## src/rtl/hazard_ctrl_pkg.sv

```systemverilog
// -----------------------------------------------------------------------------
// hazard_ctrl_pkg
//   Shared definitions for the pipeline hazard controller: the opcode values
//   that matter for register-source usage, the controller state encoding and
//   two small decode helpers telling whether an opcode reads rs1 / rs2.
// -----------------------------------------------------------------------------
package hazard_ctrl_pkg;

  localparam logic [6:0] OP_R      = 7'b0110011;
  localparam logic [6:0] OP_I      = 7'b0010011;
  localparam logic [6:0] OP_LOAD   = 7'b0000011;
  localparam logic [6:0] OP_STORE  = 7'b0100011;
  localparam logic [6:0] OP_BRANCH = 7'b1100011;
  localparam logic [6:0] OP_JALR   = 7'b1100111;

  typedef enum logic [1:0] {
    ST_RUN   = 2'd0,
    ST_STALL = 2'd1,
    ST_WAIT  = 2'd2,
    ST_FLUSH = 2'd3
  } state_t;

  function automatic logic uses_rs1(input logic [6:0] op);
    return op inside {OP_R, OP_I, OP_LOAD, OP_STORE, OP_BRANCH, OP_JALR};
  endfunction

  function automatic logic uses_rs2(input logic [6:0] op);
    return op inside {OP_R, OP_STORE, OP_BRANCH};
  endfunction

endpackage

```

## src/rtl/hazard_shadow_pipe.sv

```systemverilog
// -----------------------------------------------------------------------------
// hazard_shadow_pipe
//   Two-slot shadow of the destination info travelling through ID/EX and
//   EX/MEM, so the hazard controller can compare against it locally.
// Ports
//   clk, reset              clock, asynchronous active-high reset
//   hold                    freeze both slots (data-memory wait)
//   flush                   clear both slots (taken branch)
//   insert                  ID holds a real instruction that is not bubbled
//   id_rd/memread/regwrite  decoder values of the instruction in ID
//   ex_*                    slot mirroring ID/EX
//   mem_*                   slot mirroring EX/MEM
// -----------------------------------------------------------------------------
module hazard_shadow_pipe #(
  parameter int REG_AW = 5
) (
  input  logic              clk,
  input  logic              reset,
  input  logic              hold,
  input  logic              flush,
  input  logic              insert,
  input  logic [REG_AW-1:0] id_rd,
  input  logic              id_memread,
  input  logic              id_regwrite,
  output logic [REG_AW-1:0] ex_rd,
  output logic              ex_memread,
  output logic              ex_regwrite,
  output logic [REG_AW-1:0] mem_rd,
  output logic              mem_memread,
  output logic              mem_regwrite
);

  always_ff @(posedge clk or posedge reset) begin
    if (reset) begin
      ex_rd        <= '0;
      ex_memread   <= 1'b0;
      ex_regwrite  <= 1'b0;
      mem_rd       <= '0;
      mem_memread  <= 1'b0;
      mem_regwrite <= 1'b0;
    end else if (flush) begin
      ex_rd        <= '0;
      ex_memread   <= 1'b0;
      ex_regwrite  <= 1'b0;
      mem_rd       <= '0;
      mem_memread  <= 1'b0;
      mem_regwrite <= 1'b0;
    end else if (!hold) begin
      // NOTE: non-blocking assignments, so the MEM slot takes the EX value
      // from before this edge and the two slots behave as a shift register.
      ex_rd        <= insert ? id_rd : '0;
      ex_memread   <= insert & id_memread;
      ex_regwrite  <= insert & id_regwrite;
      mem_rd       <= ex_rd;
      mem_memread  <= ex_memread;
      mem_regwrite <= ex_regwrite;
    end
  end

endmodule

```

## src/rtl/hazard_ctrl.sv

```systemverilog
// -----------------------------------------------------------------------------
// hazard_ctrl
//   Hazard controller for the 5-stage core. Inserts one bubble on a load-use
//   dependency, freezes the pipe while data memory is busy and squashes the
//   three younger instructions when a branch resolves taken in MEM.
//   Event priority: memory wait > taken branch > load-use.
// Ports
//   clk, reset                 clock, asynchronous active-high reset
//   id_valid/opcode/rs1/rs2/rd instruction currently in ID
//   id_memread, id_regwrite    decoder controls, before bubbling
//   mem_br_taken               branch in MEM resolved taken
//   dmem_req, dmem_ready       outstanding data access / completes this cycle
//   bubble                     zero the ID control signals
//   pc_write, ifid_write       PC and IF/ID enables
//   ifid/idex/exmem_flush      stage clears
//   pipe_hold                  hold ID/EX, EX/MEM and MEM/WB
//   state                      controller state (RUN/STALL/WAIT/FLUSH)
//   stall_count                saturating count of cycles with pc_write=0
//   mem_timeout                sticky: a memory wait lasted TIMEOUT cycles
// -----------------------------------------------------------------------------
module hazard_ctrl
  import hazard_ctrl_pkg::*;
#(
  parameter int REG_AW      = 5,
  parameter int TIMEOUT     = 64,
  parameter int STALL_CNT_W = 16
) (
  input  logic                   clk,
  input  logic                   reset,
  input  logic                   id_valid,
  input  logic [6:0]             id_opcode,
  input  logic [REG_AW-1:0]      id_rs1,
  input  logic [REG_AW-1:0]      id_rs2,
  input  logic [REG_AW-1:0]      id_rd,
  input  logic                   id_memread,
  input  logic                   id_regwrite,
  input  logic                   mem_br_taken,
  input  logic                   dmem_req,
  input  logic                   dmem_ready,
  output logic                   bubble,
  output logic                   pc_write,
  output logic                   ifid_write,
  output logic                   ifid_flush,
  output logic                   idex_flush,
  output logic                   exmem_flush,
  output logic                   pipe_hold,
  output logic [1:0]             state,
  output logic [STALL_CNT_W-1:0] stall_count,
  output logic                   mem_timeout
);

  localparam logic [6:0] WAIT_LAST = 7'(TIMEOUT - 1);

  state_t              cur_state, nxt_state;
  logic [6:0]          wait_cnt, wait_cnt_nxt;
  logic [REG_AW-1:0]   ex_rd, mem_rd;
  logic                ex_memread, ex_regwrite, mem_memread, mem_regwrite;
  logic                ev_wait, ev_branch, load_use;

  hazard_shadow_pipe #(.REG_AW(REG_AW)) u_shadow (
    .clk          (clk),
    .reset        (reset),
    .hold         (pipe_hold),
    .flush        (idex_flush),
    .insert       (id_valid & ~bubble),
    .id_rd        (id_rd),
    .id_memread   (id_memread),
    .id_regwrite  (id_regwrite),
    .ex_rd        (ex_rd),
    .ex_memread   (ex_memread),
    .ex_regwrite  (ex_regwrite),
    .mem_rd       (mem_rd),
    .mem_memread  (mem_memread),
    .mem_regwrite (mem_regwrite)
  );

  // The MEM slot and EX regwrite are tracked for debug visibility only.
  logic unused_shadow;
  assign unused_shadow = ^{ex_regwrite, mem_rd, mem_memread, mem_regwrite};

  // Events are masked during reset so every output shows its reset value
  // immediately, even if the stage inputs are still active.
  assign ev_wait   = ~reset & dmem_req & ~dmem_ready;
  assign ev_branch = ~reset & mem_br_taken;
  assign load_use  = ~reset & id_valid & ex_memread & (ex_rd != '0) &
                     ((uses_rs1(id_opcode) & (ex_rd == id_rs1)) |
                      (uses_rs2(id_opcode) & (ex_rd == id_rs2)));

  always_comb begin
    // NOTE: every output gets a default before the priority chain, so no
    // path leaves a signal unassigned and no latch is inferred.
    bubble      = 1'b0;
    pc_write    = 1'b1;
    ifid_write  = 1'b1;
    ifid_flush  = 1'b0;
    idex_flush  = 1'b0;
    exmem_flush = 1'b0;
    pipe_hold   = 1'b0;
    nxt_state   = ST_RUN;
    if (ev_wait) begin
      pipe_hold  = 1'b1;
      pc_write   = 1'b0;
      ifid_write = 1'b0;
      nxt_state  = ST_WAIT;
    end else if (ev_branch) begin
      ifid_flush  = 1'b1;
      idex_flush  = 1'b1;
      exmem_flush = 1'b1;
      nxt_state   = ST_FLUSH;
    end else if (load_use) begin
      bubble     = 1'b1;
      pc_write   = 1'b0;
      ifid_write = 1'b0;
      nxt_state  = ST_STALL;
    end
  end

  // Counts consecutive WAIT cycles; stops at the timeout value since the
  // timeout flag is sticky anyway.
  always_comb begin
    wait_cnt_nxt = '0;
    if (cur_state == ST_WAIT && nxt_state == ST_WAIT)
      wait_cnt_nxt = (wait_cnt == WAIT_LAST) ? wait_cnt : wait_cnt + 7'd1;
  end

  always_ff @(posedge clk or posedge reset) begin
    if (reset) begin
      cur_state   <= ST_RUN;
      wait_cnt    <= '0;
      stall_count <= '0;
      mem_timeout <= 1'b0;
    end else begin
      cur_state <= nxt_state;
      wait_cnt  <= wait_cnt_nxt;
      if (wait_cnt_nxt == WAIT_LAST)
        mem_timeout <= 1'b1;
      if (!pc_write && stall_count != '1)
        stall_count <= stall_count + STALL_CNT_W'(1);
    end
  end

  assign state = cur_state;

endmodule
```

## config.mk

```make
export PLATFORM = ihp-sg13g2
export DESIGN_NAME = hazard_ctrl
export DESIGN_NICKNAME = d
export VERILOG_FILES = /design/src/rtl/hazard_ctrl_pkg.sv /design/src/rtl/hazard_shadow_pipe.sv /design/src/rtl/hazard_ctrl.sv
export SDC_FILE = /design/constraint.sdc
export NUM_CORES = 1
export LEC_CHECK = 0
export BUFFER_PORTS_ARGS = -buffer_cell sg13g2_buf_2
export CAP_MARGIN = 30
export CORE_MARGIN = 20
export CORE_UTILIZATION = 37
export CTS_CLUSTER_DIAMETER = 30
export DETAILED_ROUTE_END_ITERATION = 7
export HOLD_SLACK_MARGIN = 0.12
export MAX_ROUTING_LAYER = Metal4
export PLACE_DENSITY = 0.63
export SYNTH_ARGS = -nofsm -noshare
export SYNTH_HDL_FRONTEND = slang
export SYNTH_SLANG_ARGS = --single-unit
```

## constraint.sdc

```tcl
create_clock -name clk -period 1.7 [get_ports clk]
set_input_delay 0.17 -clock clk [delete_from_list [all_inputs] [get_ports clk]]
set_output_delay 0.17 -clock clk [all_outputs]
set_load 0.05 [all_outputs]
```

==> results of run 1 <==
## cells in the final DEF, fill, tap and decap left out, drive strengths merged
master | synthesis | final
nand2b | 4 | 4
dlygate4sd3 | 0 | 6
or4 | 1 | 1
mux2 | 1 | 1
nor2b | 3 | 3
xnor2 | 13 | 13
a221oi | 1 | 1
nor2 | 7 | 7
inv | 8 | 8
nand3b | 5 | 5
or2 | 5 | 5
and4 | 1 | 1
buf | 9 | 77
xor2 | 9 | 9
o21ai | 11 | 11
and2 | 9 | 9
nand4 | 9 | 9
a21oi | 9 | 9
a22oi | 1 | 1
and3 | 2 | 2
nor3 | 4 | 4
nand3 | 13 | 13
dfrbpq | 32 | 32
nand2 | 20 | 20
nor4 | 3 | 3
## worst paths after layout
kind                            depth (start not counted)              end               from  slack, ns
worst max-delay path                                    9   stall_count[3]  u_shadow.ex_rd[4]       0.15
worst min-delay path                                    3         state[1]       mem_br_taken       0.18
worst min register to register                          2      mem_timeout        mem_timeout       0.28
max in group asynchronous                               4  stall_count[14]              reset       0.92
worst max register to register                          9   stall_count[3]  u_shadow.ex_rd[4]       0.15
min in group asynchronous                               2  stall_count[15]              reset       0.23
## cells in the mapped netlist (all sizes together)
cell type | number | area share, %
and4 | 1 | 0.48
mux2 | 1 | 0.59
nand3b | 5 | 2.1
and3 | 2 | 0.83
nor2b | 3 | 1.0
nand2 | 20 | 4.8
and2 | 9 | 2.7
nand3 | 13 | 3.9
nor4 | 3 | 1.4
xnor2 | 13 | 6.2
a221oi | 1 | 0.48
inv | 8 | 1.4
xor2 | 9 | 4.3
a21oi | 9 | 2.7
nor2 | 7 | 1.7
buf | 9 | 3.1
or4 | 1 | 0.48
nand4 | 9 | 3.2
dfrbpq | 32 | 51
nor3 | 4 | 1.2
o21ai | 11 | 3.3
or2 | 5 | 1.5
nand2b | 4 | 1.2
a22oi | 1 | 0.36
## layer usage
metal	GRT usage (%)	share of wire [%]	vias up	routed length [um]
Metal5	-	0	-	0
Metal4	0	0.39	0	23
Metal1	-	-	789	-
Metal2	13.0	59	595	3490
Metal3	7.41	41	8	2440
## metrics by stage
stage	area, um2	util [%]	cells	hold WS (ns)
after global routing	3790	48.4	254	0.171
after floorplan	3070	-	180	0.259
after detailed placement	3530	45.1	235	0.274
after global placement	3530	45.1	235	0.270
final	3790	48.4	254	0.180
after CTS	3760	48.0	250	0.169
## cell type report
cell class,instances,area (um2),share of cell area (%)
inverter,8,45.4,1.20
sequential,32,1570,41.3
timing repair buffer,74,691,18.2
clock buffer,9,131,3.44
multi-input combinational,131,1360,35.8
## power by group
| group | switching, mW | internal, mW | total [mW] |
|---|---|---|---|
| logic | 0.173 | 0.104 | 0.277 |
| registers | 0.0448 | 1.10 | 1.15 |
| clock network | 0.162 | 0.193 | 0.356 |
## worst reg2reg max path, delay by kind of cell, from the launching register on
kind / cells / stage delay, ns
compound gates: 3 / 0.46
xor+xnor: 1 / 0.11
buf+inv: 3 / 0.36
flops: 1 / 0.21
simple gates: 2 / 0.29
## state kept, by name, summed over array words and instances, names as in the netlist
signal	count
u_shadow.ex_rd	5
state	2
wait_cnt	7
u_shadow.ex_memread	1
stall_count	16
mem_timeout	1
## cells by family after synthesis
| logic type | Yosys count | share of synthesized area [%] |
|---|---|---|
| and+or+nand+nor | 86 | 26.3 |
| DFF | 32 | 51.3 |
| AOI/OAI and AO/OA | 22 | 6.77 |
| xor gates and xnor gates | 22 | 10.5 |
| buffers and inverters | 17 | 4.57 |
| muxes | 1 | 0.594 |
## what timing repair did
item / 4_1_cts / 5_1_grt
setup endpoints to repair: 0 / 2
resized for setup: 0 / 1
endpoints found under the hold margin: 6 / 0
setup buffers: 0 / 4
hold buffers: 6 / 0
==> results.toml, run 1 <==
[setup_path]
cpMostUsedCell = "buf_1"
path_cells = "or2_1 -> a221oi_1 -> a22oi_1 -> o21ai_1 -> buf_1 -> buf_1 -> buf_1 -> nand4_1 -> xnor2_1"
cp_max_fo = 8
slowest_stage = "dfrbpq_1"
cp_top_family = "compound AO/OA/AOI/OAI gates"
critPathRequiredTime_ns = 1.80
path_buf_inv = 3
arrival_ns = 1.65
setup.worst_path.end_class = "register"
startpoint_type = "register"
crit_path_max_incr_delay_ns = 0.21
crit_type = "reg -> reg"

[power]
powerDensity_nw_per_um2 = 469
p_total_mw = 1.78
peakVddDrop_uv = 2700
leakage_nw = 268

[placed_design]
hpwl_um = 4590
gp_congestion = 0.657
port_buffers = 54
place_ws_ns = 0.192

[cts]
clockRootBuffer = "buf_4"
clk_pin_slew_ns = 0.04
cts_buffer_depth = 2
cts_num_sinks = 32
cts_tree = "built"
numCtsBuffers = 9
cts_max_level = 3
clk_latency_ns = 0.21

[outcome]
run_status = "completed"

[synth]
yosysSeqAreaShare_pct = 51.3
synth_area_um2 = 3060
ys_ff_latch = 32
syn_nets = 210
synth_cell_type_count = 28
synth_warnings = 1
syn_inst = 180
synth_area_per_cell_um2 = 17.0

[global_route]
grt_max_degree = 9
grt_use_total_pct = 6.88
grt_overflow = 0
grt_pass1_wl_um = 9200
antenna_found_initial = 0
grt_pass1_vias = 1455

[cells_and_area]
syn_to_final_growth_pct = 24.2
layout.nets = 286
antenna_cells = 0
fillerInstances = 479
drive_gt1_share_pct = 27.2

[detailed_routing]
drt_iter0_drc = 52
ant_nets = 0
routed_wirelength_um = 5960
vias_per_cell = 5.48
first_pass_iters = 4
via_count = 1392
post-route-drc-count = 0
routedWlPerCell_um = 23.4

[timing]
setup_viol = 0
finalCritPeriodShare_pct = 91.2
setup_slack_ns = 0.150
skew_ns = 0.00316
hold_viol = 0
layout_min_cycle_time_ns = 1.55
drv_fanout = 0
fmax_mhz = 645
rsz0062_at_grt = "no"
setup_tns_ns = 0
worst_slew_pin_slew_ns = 0.308
finalMaxSlewViolations = 0
relSlewSlack_pct = 87.7

[floorplanning]
die_h_um = 131
start_util_pct = 38.9
ios = 56
die_w_um = 131
design.core.area_um2 = 7850
tap_cells = 0
row_count = 23
dieArea_um2 = 17100

[run]
drv_cap = 0

[hold_path]
hp-class = "in -> reg"
Power figures use the tool's default switching activity.
==> run 2, diff against run 1 <==
==> constraint.sdc (replaced) <==
create_clock -name clk -period 1.5 [get_ports clk]
set_input_delay 0.15 -clock clk [delete_from_list [all_inputs] [get_ports clk]]
set_output_delay 0.15 -clock clk [all_outputs]
set_load 0.05 [all_outputs]
==> run 2 against run 1 <==
Net effect: largest cell class unchanged; utilization rose by 0.51 points; routed wire length decreased by 0.87%; sequential cell count unchanged; largest power group unchanged; setup slack worse by 0.043 ns; hold slack got worse by 0.021 ns; combinational power increased by 14%; highest routed layer unchanged; count of clock-buffer cells in the layout did not move; cell area is 1.1% higher.
==> results.toml, run 2 (same netlist as run 1, synthesis figures left out) <==
[cells_and_area]
fin_util_pct = 48.9
final_area_um2 = 3830
antenna_cells = 0
top_register = "stall_count"
layout.nets = 287
final_common_cell = "buf_2"
largest_reg_flops = 16
fillerInstances = 472
drive_gt1_share_pct = 29.8
syn_to_final_growth_pct = 25.5
top_regs = "stall_count: 16 flops, wait_cnt: 7 flops, u_shadow.ex_rd: 5 flops"
final_cell_mix = "buf_2 (56), dfrbpq_1 (29), nand2_1 (20), nand3_1 (13), xnor2_1 (13)"
fin_cells = 255

[detailed_routing]
drt_iter0_drc = 61
vias_per_cell = 5.54
routed_wirelength_um = 5900
first_pass_iters = 4
ant_nets = 0
routedWlPerCell_um = 23.1
post-route-drc-count = 0
via_count = 1413

[global_route]
grt_pass1_wl_um = 9300
grt_busiest_layer = "Metal2"
grt_use_total_pct = 6.81
grt_max_degree = 9
use_metal2_pct = 12.6
metal4_usage_pct = 0
grt_overflow = 0
grt_pass1_vias = 1537
use_metal3_pct = 7.58
antenna_found_initial = 0

[cts]
clk_pin_slew_ns = 0.04
cts_max_level = 3
cts_num_sinks = 32
clk_latency_ns = 0.22
clockRootBuffer = "buf_4"
numCtsBuffers = 9
cts_tree = "built"
cts_buffer_depth = 2

[floorplanning]
ios = 56
dieArea_um2 = 17100
row_count = 23
die_w_um = 131
design.core.area_um2 = 7850
tap_cells = 0
start_util_pct = 38.9
die_h_um = 131

[hold_path]
min_from = "mem_br_taken"
hold_depth = 3
hold_end = "state[1]"
hp-class = "in -> reg"

[timing]
rsz0062_at_grt = "no"
layout_min_cycle_time_ns = 1.39
drv_fanout = 0
finalCritPeriodShare_pct = 92.8
finalMaxSlewViolations = 0
hold_viol = 0
relSlewSlack_pct = 89.3
worst_slew_pin_slew_ns = 0.268
setup_viol = 0
skew_ns = 0.00591
setup_tns_ns = 0
fmax_mhz = 718

[outcome]
run_status = "completed"

[setup_path]
arrival_ns = 1.24
rr_startpoint = "u_shadow.ex_rd[2]"
slowest_stage = "dfrbpq_2"
setup.worst_path.end_class = "output port"
r2r_setup_slack_ns = 0.14
critPathRequiredTime_ns = 1.35
crit_path_max_incr_delay_ns = 0.21
r2r_cells = 8
r2r-end = "stall_count[3]"
path_buf_inv = 3
startpoint_type = "register"
cp_top_family = "compound AO/OA/AOI/OAI gates"
cp_max_fo = 4
crit_type = "reg -> out"
path_cells = "xor2_1 -> nor4_2 -> a22oi_1 -> o21ai_1 -> buf_2 -> inv_1 -> buf_4"

[power]
leakage_nw = 268
p_total_mw = 2.03
peakVddDrop_uv = 5430
powerDensity_nw_per_um2 = 530

[placed_design]
port_buffers = 54
dp.cells = 238
gp_congestion = 0.652
detailed_place.area_um2 = 3560
hpwl_um = 4770

[run]
drv_cap = 0
==> run 2: worst max path at each step <==
| stage | end | slack, ns | start | cells past startpoint |
|---|---|---|---|---|
| after floorplan | idex_flush | 0.008 | reset | 7 |
| after global placement | stall_count[13] | 0.13 | u_shadow.ex_rd[4] | 7 |
| after detailed placement | stall_count[13] | 0.10 | u_shadow.ex_rd[2] | 7 |
| after CTS | ifid_write | 0.04 | u_shadow.ex_rd[2] | 7 |
| after global routing | stall_count[7] | 0.01 | u_shadow.ex_rd[4] | 8 |
| final | ifid_write | 0.11 | u_shadow.ex_rd[2] | 7 |
==> run 2: repair_timing <==
action / 4_1_cts / 5_1_grt
setup buffers: 2 / 0
endpoints found under the hold margin: 6 / 0
hold buffers: 6 / 0
gates cloned: 0 / 0
setup endpoints to repair: 2 / 7
pin swaps: 1 / 2
gates resized for setup: 1 / 7
==> run 2: final cells by class <==
cell class	count	area, um2	area share (%)
repair buffers	75	715	18.6
clock buffers	9	131	3.41
multi-input cells	131	1370	35.7
inverters	8	45.4	1.18
flip-flops and latches	32	1570	41.0
==> run 2: worst min-delay path, delay by kind of cell <==
kind / cells / cell delay [ns]
simple gates: 2 / 0.13
buf+inv: 1 / 0.06
==> run 2: stage by stage <==
stage | worst slack, ns | hold slack [ns]
after floorplan | 0.00837 | 0.255
after global placement | 0.130 | 0.271
after detailed placement | 0.103 | 0.279
after CTS | 0.0447 | 0.156
after global routing | 0.0106 | 0.155
final | 0.107 | 0.159
==> run 2: where the power goes <==
group	internal (mW)	switching, mW
logic	0.120	0.196
clock network	0.219	0.195
registers	1.25	0.0535
total	1.59	0.444
==> run 2: per-layer routing <==
metal	share of wire, %	routed length [um]
Metal5	0	0
Metal4	0.47	28
Metal3	43	2560
Metal2	56	3310
